===== config.mk =====
export PLATFORM = asap7
export DESIGN_NAME = log2_stream_approx
export DESIGN_NICKNAME = d
export VERILOG_FILES = /design/src/rtl/log2_stream_approx.sv
export SDC_FILE = /design/constraint.sdc
export NUM_CORES = 1
export LEC_CHECK = 0
export BUFFER_PORTS_ARGS = -buffer_cell BUFx4_ASAP7_75t_R
export CAP_MARGIN = 20
export CORE_MARGIN = 2.5
export CORE_UTILIZATION = 50
export CORNER = BC
export DETAILED_ROUTE_END_ITERATION = 16
export PLACE_DENSITY_LB_ADDON = 0.1
export SLEW_MARGIN = 0
export SYNTH_ARGS = -nofsm -noshare
export SYNTH_HDL_FRONTEND = slang
export SYNTH_SLANG_ARGS = --single-unit

===== constraint.sdc =====
# times in ps, capacitances in fF
create_clock -name clk -period 630 [get_ports clk]
set_input_delay 31.5 -clock clk [delete_from_list [all_inputs] [get_ports clk]]
set_output_delay 31.5 -clock clk [all_outputs]
set_load 2 [all_outputs]

===== src/rtl/log2_stream_approx.sv =====
// Streaming Mitchell-approximation log2/ln of unsigned mel energies.
// Three-stage pipeline with a single global enable driven by output backpressure.
module log2_stream_approx #(
    parameter int NUM_MELS         = 40,
    parameter int MEL_ENERGY_WIDTH = 32,
    parameter int FRAC_BITS        = 10,
    parameter int LN2_Q16          = 45426,
    localparam int LOG_WIDTH = $clog2(MEL_ENERGY_WIDTH) + FRAC_BITS,
    localparam int CH_WIDTH  = $clog2(NUM_MELS)
) (
    input  logic                        clk,
    input  logic                        rst,
    input  logic                        in_valid,
    output logic                        in_ready,
    input  logic [MEL_ENERGY_WIDTH-1:0] in_data,
    input  logic                        in_last,
    input  logic                        in_mode,
    output logic                        out_valid,
    input  logic                        out_ready,
    output logic [LOG_WIDTH-1:0]        out_data,
    output logic [CH_WIDTH-1:0]         out_ch,
    output logic                        out_last,
    output logic                        out_zero,
    output logic                        frame_err
);

    localparam int W     = MEL_ENERGY_WIDTH;
    localparam int F     = FRAC_BITS;
    localparam int PW    = $clog2(W);
    localparam int PRODW = LOG_WIDTH + 17;
    localparam logic [16:0]         LN2     = 17'(LN2_Q16);
    localparam logic [CH_WIDTH-1:0] LAST_CH = CH_WIDTH'(NUM_MELS - 1);

    logic en;
    logic accept;

    assign en       = !(out_valid && !out_ready);
    assign in_ready = en;
    assign accept   = in_valid && en;

    logic [CH_WIDTH-1:0] ch_cnt;

    always_ff @(posedge clk or posedge rst) begin
        if (rst) begin
            ch_cnt    <= '0;
            frame_err <= 1'b0;
        end else if (accept) begin
            ch_cnt <= (in_last || ch_cnt == LAST_CH) ? '0 : ch_cnt + 1'b1;
            if (in_last != (ch_cnt == LAST_CH))
                frame_err <= 1'b1;
        end
    end

    // Stage 1: leading-one position and left-normalised mantissa
    logic [PW-1:0] lead;
    logic [W-1:0]  norm;

    always_comb begin
        lead = '0;
        for (int unsigned i = 0; i < W; i++)
            if (in_data[i])
                lead = PW'(i);
        norm = in_data << (PW'(W - 1) - lead);
    end

    logic                s1_valid, s1_zero, s1_mode, s1_last;
    logic [PW-1:0]       s1_p;
    logic [W-1:0]        s1_mant;
    logic [CH_WIDTH-1:0] s1_ch;

    always_ff @(posedge clk or posedge rst) begin
        if (rst) begin
            s1_valid <= 1'b0;
            s1_zero  <= 1'b0;
            s1_mode  <= 1'b0;
            s1_last  <= 1'b0;
            s1_p     <= '0;
            s1_mant  <= '0;
            s1_ch    <= '0;
        end else if (en) begin
            s1_valid <= accept;
            s1_zero  <= (in_data == '0);
            s1_mode  <= in_mode;
            s1_last  <= in_last;
            s1_p     <= lead;
            s1_mant  <= norm;
            s1_ch    <= ch_cnt;
        end
    end

    // Stage 2: drop the implicit leading one; the F bits below it become the
    // fraction, zero-padded on the right when the input is narrower than F.
    logic [W+F-1:0]       ext;
    logic [F-1:0]         frac;
    logic [LOG_WIDTH-1:0] s1_log;

    always_comb begin
        ext    = {s1_mant, {F{1'b0}}};
        frac   = F'(ext >> (W - 1));
        s1_log = {s1_p, frac};
    end

    logic                 s2_valid, s2_zero, s2_mode, s2_last;
    logic [LOG_WIDTH-1:0] s2_log;
    logic [CH_WIDTH-1:0]  s2_ch;

    always_ff @(posedge clk or posedge rst) begin
        if (rst) begin
            s2_valid <= 1'b0;
            s2_zero  <= 1'b0;
            s2_mode  <= 1'b0;
            s2_last  <= 1'b0;
            s2_log   <= '0;
            s2_ch    <= '0;
        end else if (en) begin
            s2_valid <= s1_valid;
            s2_zero  <= s1_zero;
            s2_mode  <= s1_mode;
            s2_last  <= s1_last;
            s2_log   <= s1_log;
            s2_ch    <= s1_ch;
        end
    end

    // Stage 3: optional ln scaling, floor of log2 * ln(2)
    logic [PRODW-1:0]     prod;
    logic [LOG_WIDTH-1:0] result;

    always_comb begin
        prod = PRODW'(s2_log) * PRODW'(LN2);
        if (s2_zero)
            result = '0;
        else if (s2_mode)
            result = LOG_WIDTH'(prod >> 16);
        else
            result = s2_log;
    end

    always_ff @(posedge clk or posedge rst) begin
        if (rst) begin
            out_valid <= 1'b0;
            out_data  <= '0;
            out_ch    <= '0;
            out_last  <= 1'b0;
            out_zero  <= 1'b0;
        end else if (en) begin
            out_valid <= s2_valid;
            out_data  <= result;
            out_ch    <= s2_ch;
            out_last  <= s2_last;
            out_zero  <= s2_zero;
        end
    end

endmodule

Word-level counts from Yosys, hierarchy flattened. Cells that the tools add are included.

Register bits after elaboration: 102. Latch bits: 0. Bits in writable memories: 0. Memory bits (read-only): 0. Bits of input ports: 38. Output and inout bits: 26. Logic and storage cells: 67. Memories kept: 0.

Add/sub/neg operators: 2. Multipliers: 1. Div/mod/pow operators: 0. Order comparisons: 0. Equal/unequal tests: 2. Shifts and indexed selects: 1. Mux-type cells: 34. Bitwise logic cells: 0. Reductions and logical operators: 7.

Operator list (number): two-way mux 5 bit (30); zero test 32 bit (1); left shift 32 x 5 -> 31 bit (1); multiplier 15 x 15 -> 30 bit, second input constant (1); two-way mux 15 bit (2); adder 6 x 1 -> 6 bit, second input constant (1); equality test 6 bit, second input constant (1); two-way mux 6 bit (1); subtractor 5 bit, first input constant (1); logical AND 1 bit (2); zero test 1 bit (2); AND reduction 2 bit (1); logical OR 1 bit (1); two-way mux 1 bit (1); inequality test 1 bit (1).

Longest topological paths before layout. Gate-level depths: netlist of run 1.

Depth in word-level cells: 33. Mapped depth: 22. Gate-level depth less buffers: 21.

Worst setup path before layout of run 1. OpenSTA, ideal clock, no wires.

Kind: flip-flop to flip-flop. From: reg s2_log[9]. To: reg out_data[12]. Setup time: 14.7 ps. Arrival: 615.7 ps. Data required time: 615.3 ps. Path slack: -0.4 ps. Cell stages (with the launch flop): 20. Buffers on the path: 0. Period minus slack after synthesis: 630.4 ps. Path through: DFFASRHQNx1 -> INVx1 -> FAx1 -> FAx1 -> XNOR2x2 -> FAx1 -> FAx1 -> INVx1 -> AND3x1 -> OA21x2 -> NAND2x1 -> OR3x1 -> OR3x1 -> OA211x2 -> OR3x1 -> MAJx2 -> AO31x2 -> OA31x2 -> XOR2x2 -> AO21x1.

Longest elaborated chain between the ends: 3.

Ends and longest elaborated chain: start, declared (RTL line 104) `logic [LOG_WIDTH-1:0] s2_log;`; start signal, assigned (RTL line 120) `s2_log <= s1_log;`; multiplier 15 x 15 -> 30 bit (RTL line 130) `prod = PRODW'(s2_log) * PRODW'(LN2);`; two-way mux 15 bit (RTL line 133) `else if (s2_mode)`; two-way mux 15 bit (RTL line 131) `if (s2_zero)`; end signal, assigned (RTL line 148) `out_data <= result;`; end, declared (RTL line 20) `output logic [LOG_WIDTH-1:0] out_data,`.

No other way between the ends. A chain may end at the register's enable or synchronous reset.

Worst setup path after layout of run 1.
From: reg s2_log[4]. To: reg out_data[12].

Same word-level chain as after synthesis.

==> results of run 1 <==
[per-layer routing]
metal	up-vias	routed length (um)	track usage (%)
M1	3486	-	-
M2	5292	1000	16.1
M3	392	1450	15.5
M4	46	216	1.80
M5	0	35	1.04
M6	0	0	0
M7	-	0	0
[critical path, stage by stage (launching register included)]
cell and delay, ps:
DFFASRHQNx1 57, XOR2x2 32, FAx1 29, INVx1 15
FAx1 53, FAx1 59, FAx1 51, BUFx3 21
XNOR2x2 23, XOR2x2 29, AND2x2 16, INVx1 7
OR3x1 20, OR3x1 24, OA211x2 27, OR3x1 26
MAJx2 26, AO31x2 22, OA31x2 22, XOR2x2 25
AO21x1 13
[cell type report]
class                           instances  area (sq um)  share of cell area (%)
Clock buffer                           10          1.09                   0.745
Clock inverter                          6          1.02                   0.695
Inverter                              132          5.85                    3.98
Multi-Input combinational cell        740          90.2                    61.5
Sequential cell                        81          30.7                    20.9
Tap cell                              118          3.44                    2.34
Tie cell                               81          3.54                    2.41
Timing Repair Buffer                  110          10.9                    7.41
[per-stage QoR]
stage               setup TNS [ps]  setup WS, ps  hold slack (ps)
floorplan                        0          3.22             34.4
global placement                 0          17.5             36.5
detailed placement               0          12.9             36.5
CTS                              0          8.66             6.43
global route                 -1.09         -1.09             3.91
finish                           0          16.4             5.69
[repair_timing]
item	4_1_cts	5_1_grt
setup buffers	0	15
endpoints found under the hold margin	18	0
hold buffers	3	0
resized for setup	0	1
setup endpoints to repair	0	4
[synth_stat cells, drive strengths merged]
master | n | area share (%)
AND2 | 52 | 3.5
TIEHI | 1 | 0.033
MAJ | 10 | 1.0
AOI211 | 22 | 2.9
OA221 | 1 | 0.18
AO22 | 8 | 0.80
NAND2 | 68 | 4.6
FA | 66 | 10
OR2 | 35 | 2.3
NAND3 | 2 | 0.25
OAI22 | 6 | 0.67
NOR2 | 34 | 2.3
OA211 | 43 | 3.8
AND4 | 3 | 0.23
AO21 | 69 | 4.6
XOR2 | 36 | 4.4
DFFASRHQN | 81 | 23
OAI21 | 19 | 1.7
XNOR2 | 45 | 5.5
OR3 | 38 | 2.5
INV | 132 | 4.4
AND5 | 1 | 0.089
OR4 | 10 | 0.78
AND3 | 29 | 1.9
AO32 | 9 | 0.80
AOI21 | 30 | 2.7
AO31 | 2 | 0.36
BUF | 55 | 3.1
AO211 | 18 | 3.2
AO221 | 9 | 1.0
OA31 | 3 | 0.50
NOR3 | 3 | 0.37
AOI22 | 3 | 0.33
OA33 | 2 | 0.22
OA21 | 64 | 5.0
[flip-flops by register name (all words and copies together) (netlist names), 5 cells and up]
signal and cells:
ch_cnt 6, out_ch 6, out_data 15, s1_ch 6, s1_mant 10, s1_p 5
s2_ch 6, s2_log 15
[kinds of logic (layout without fill, tap and decap cells)]
family / Yosys count / after routing / synth area share [%]
AOI/OAI and AO/OA: 308 / 308 / 28.9
xor gates and xnor gates: 81 / 81 / 9.96
adders and majority gates: 76 / 76 / 11.3
buffers and inverters: 187 / 258 / 7.50
DFF: 81 / 81 / 23.5
other: 1 / 81 / 0.0335
and+or+nand+nor: 275 / 275 / 18.9
[worst max-delay path by stage]
stage | startpoint | endpoint | slack, ps | cells past startpoint
2_1_floorplan | s2_log[8] | out_data[12] | 3 | 20
3_3_place_gp | s2_log[3] | out_data[12] | 18 | 19
3_5_place_dp | s2_log[3] | out_data[12] | 13 | 19
4_1_cts | s2_log[11] | out_data[12] | 9 | 18
5_1_grt | s2_log[4] | out_data[12] | -1 | 20
6_report | s2_log[4] | out_data[12] | 16 | 20
==> results.yml, run 1 <==
setup_path:
  cp_max_fo: 5
  r2r_start: "s2_log[4]"
  r2r_end: "out_data[12]"
  r2r_slack_ps: 16
  worst_setup_path_start_kind: "flop"
  crit_type: "flop to flop"
  crit_required_ps: 667
  crit_arrival_ps: 651
  endpoint_kind: "flop"
  rr_worst_depth: 20
timing:
  period_minus_slack_ps: 614
  finalSetupViolCount: 0
  hold_viol_final: 0
  clock_skew_ps: 4.68
  timing.final.crit_share_pct: 97.4
  drv_slew: 0
  tightest_slew_ps: 223
  slew_headroom_pct: 30.2
  fmax_mhz: 1630
grt:
  grt_max_degree: 72
  grt_overflow_total: 0
  grt_use_total_pct: 7.15
  grt_pass1_wl_um: 4320
  first_global_vias: 8308
floorplanning:
  dieWidth_um: 21.2
  start_util_pct: 51.0
  row_count: 59
  die_y_um: 21.2
  coreArea_sq_um: 256
  die_area_sq_um: 448
  io_pins: 64
placement:
  dp_hpwl_um: 2140
  placed_area_sq_um: 143
  place_congestion: 0.570
  dp.cells: 1244
  portBuffers: 63
min_path:
  hold_path.class: "input port to async pin"
route:
  dr.pass1.iters: 4
  num_vias: 9216
  drc: 0
  finalWirelength_um: 2700
  wl_per_cell_um: 2.11
  viasPerCell: 7.21
  drt_iter0_markers: 297
  ant_nets: 0
clock_tree:
  clk_latency_ps: 50
  cts_tree: "built"
  root_buffer: "BUFx4"
  clock-sinks: 81
  clkTransAtPathRegs_ps: 22
  htreeDepth: 3
  cts.path.max_buffers: 2
  numCtsBuffers: 9
finish:
  design_area_sq_um: 147
  final_common_cell: "INVx1"
  post-route-util_pct: 57.2
  num_antenna_cells: 0
  layout_common_cells: "127 x INVx1, 81 x DFFASRHQNx1, 81 x TIEHIx1"
  nets: 1259
  fill_cells: 1443
  area_growth_pct: 12.3
  instances_no_fill: 1278
  drive_gt1_share_pct: 38.0
outcome:
  status: "completed"
yosys:
  synth_cells: 1009
  avgSynthCellArea_sq_um: 0.130
  syn_area_sq_um: 131
  synth-seq-cells: 81
  ys_seq_area_share_pct: 23.5
  ys_warn_count: 1
  ys_types: 37
job:
  drv_cap: 0
Power of run 1 is left out: the tool's default activity adds up to more than one toggle a clock period on the data nets, which glitch-free logic cannot reach.
==> run 2: changes to the inputs <==
ABC_CLOCK_PERIOD_IN_PS = 630   (was not set)
RECOVER_POWER = 25   (was not set)
==> results.yml, run 2 (synthesis results as in run 1) <==
outcome:
  status: "completed"
setup_path:
  path_cells: "XOR2x2 -> FAx1 -> INVx1 -> FAx1 -> FAx1 -> FAx1 -> BUFx3 -> XNOR2x2 -> XOR2x2 -> AND2x2 -> INVx1 -> OR3x1 -> OR3x1 -> OA211x2 -> OR3x1 -> MAJx2 -> AO31x2 -> OA31x2 -> XOR2x2 -> AO21x1"
  cp_common_cell: "FAx1"
  endpoint_kind: "flop"
  crit_required_ps: 667
  crit_arrival_ps: 652
  cpMaxStageDelayCell: "FAx1"
  r2r_slack_ps: 15
  cp_num_buf_inv: 3
  slowest_delay_ps: 60
  cp_max_fo: 5
  worst_setup_path_start_kind: "flop"
  cp_top_family: "adder cells"
  crit_type: "flop to flop"
floorplanning:
  die_area_sq_um: 448
  io_pins: 64
  start_util_pct: 51.0
  dieWidth_um: 21.2
  row_count: 59
  die_y_um: 21.2
  coreArea_sq_um: 256
finish:
  drive_gt1_share_pct: 37.9
  post-route-util_pct: 57.2
  nets: 1259
  area_growth_pct: 12.2
  largestRegisters: "out_data x15, s2_log x15, s1_mant x10"
  fill_cells: 1444
  final_common_cell: "INVx1"
  layout_common_cells: "128 x INVx1, 81 x DFFASRHQNx1, 81 x TIEHIx1"
  num_antenna_cells: 0
route:
  finalWirelength_um: 2700
  num_vias: 9198
  drc: 0
  ant_nets: 0
  drt_iter0_markers: 274
  drt-m2-wl_um: 1000
  viasPerCell: 7.20
  routed-wl-m3_um: 1450
  wl_per_cell_um: 2.12
  wl_m4_um: 216
  dr.pass1.iters: 4
clock_tree:
  root_buffer: "BUFx4"
  clkTransAtPathRegs_ps: 22
  clk_latency_ps: 50
  cts_tree: "built"
  clock-sinks: 81
  htreeDepth: 3
  cts.path.max_buffers: 2
  numCtsBuffers: 9
timing:
  drv_slew: 0
  clock_skew_ps: 4.29
  timing.final.crit_share_pct: 97.6
  period_minus_slack_ps: 615
  fmax_mhz: 1630
  tightest_slew_ps: 238
  slew_headroom_pct: 25.7
  finalSetupViolCount: 0
  hold_viol_final: 0
placement:
  dp_hpwl_um: 2140
  place_congestion: 0.570
  portBuffers: 63
grt:
  grt_overflow_total: 0
  grt_max_degree: 72
  first_global_vias: 8308
  grt_pass1_wl_um: 4320
  grt_use_total_pct: 7.15
min_path:
  hold_path.class: "input port to flop"
job:
  drv_cap: 0
==> run 2: cell types whose count changed in the layout (fill, tap and decap cells not counted) <==
cell and change:
BUFx2 +1, BUFx3 -1, INVx1 +1, INVx2 -1
==> run 2: per-layer routing <==
layer | vias up | share of wire (%) | global-route usage [%]
M7 | - | 0 | 0
M2 | 5288 | 37 | 16.1
M3 | 379 | 54 | 15.5
M6 | 0 | 0 | 0
M1 | 3487 | - | -
M5 | 0 | 1.3 | 1.04
M4 | 44 | 8.0 | 1.80
==> run 2: path summary, 6_finish.rpt <==
check / cells after the start / startpoint / to
worst max-delay path: 20 / s2_log[4] / out_data[12]
worst min-delay path: 3 / in_valid / s1_valid
worst max register to register: 20 / s2_log[4] / out_data[12]
worst min register to register: 1 / s1_ch[2] / s2_ch[2]
max in group asynchronous: 4 / rst / s2_log[12]
min in group asynchronous: 3 / rst / out_ch[1]
==> run 2: worst register-to-register path, stage delays in order (launching register included) <==
cell and delay, ps:
DFFASRHQNx1 57, XOR2x2 33, FAx1 29, INVx1 15, FAx1 53, FAx1 60, FAx1 51, BUFx3 21
XNOR2x2 23, XOR2x2 29, AND2x2 16, INVx1 7, OR3x1 20, OR3x1 24, OA211x2 27, OR3x1 26
MAJx2 26, AO31x2 22, OA31x2 24, XOR2x2 25, AO21x1 13
==> run 2: final cells by class <==
type / count / area [sq um] / area share (%)
Multi-Input combinational cell: 740 / 90.2 / 61.5
Sequential cell: 81 / 30.7 / 20.9
Timing Repair Buffer: 110 / 10.9 / 7.40
Inverter: 132 / 5.83 / 3.97
Tie cell: 81 / 3.54 / 2.41
Tap cell: 118 / 3.44 / 2.35
Clock buffer: 10 / 1.09 / 0.745
Clock inverter: 6 / 1.02 / 0.696
==> run 2: per-stage QoR <==
stage                     std cells  area (sq um)  hold slack [ps]  setup slack [ps]  setup TNS [ps]
after floorplan                1089           134             34.4              3.22               0
after global placement         1243           143             36.5              17.5               0
after detailed placement       1244           143             36.5              12.9               0
after CTS                      1263           145             6.43              8.66               0
after global routing           1278           147             6.63             -1.09           -1.09
final                          1278           147             10.1              15.4               0
==> run 2: repair_timing <==
action | 4_1_cts | 5_1_grt
hold buffers | 3 | 0
endpoints found under the hold margin | 18 | 0
endpoints found under the setup margin | 0 | 4
gates resized for setup | 0 | 1
setup buffers | 0 | 15
Power of run 2 is left out for the same reason.
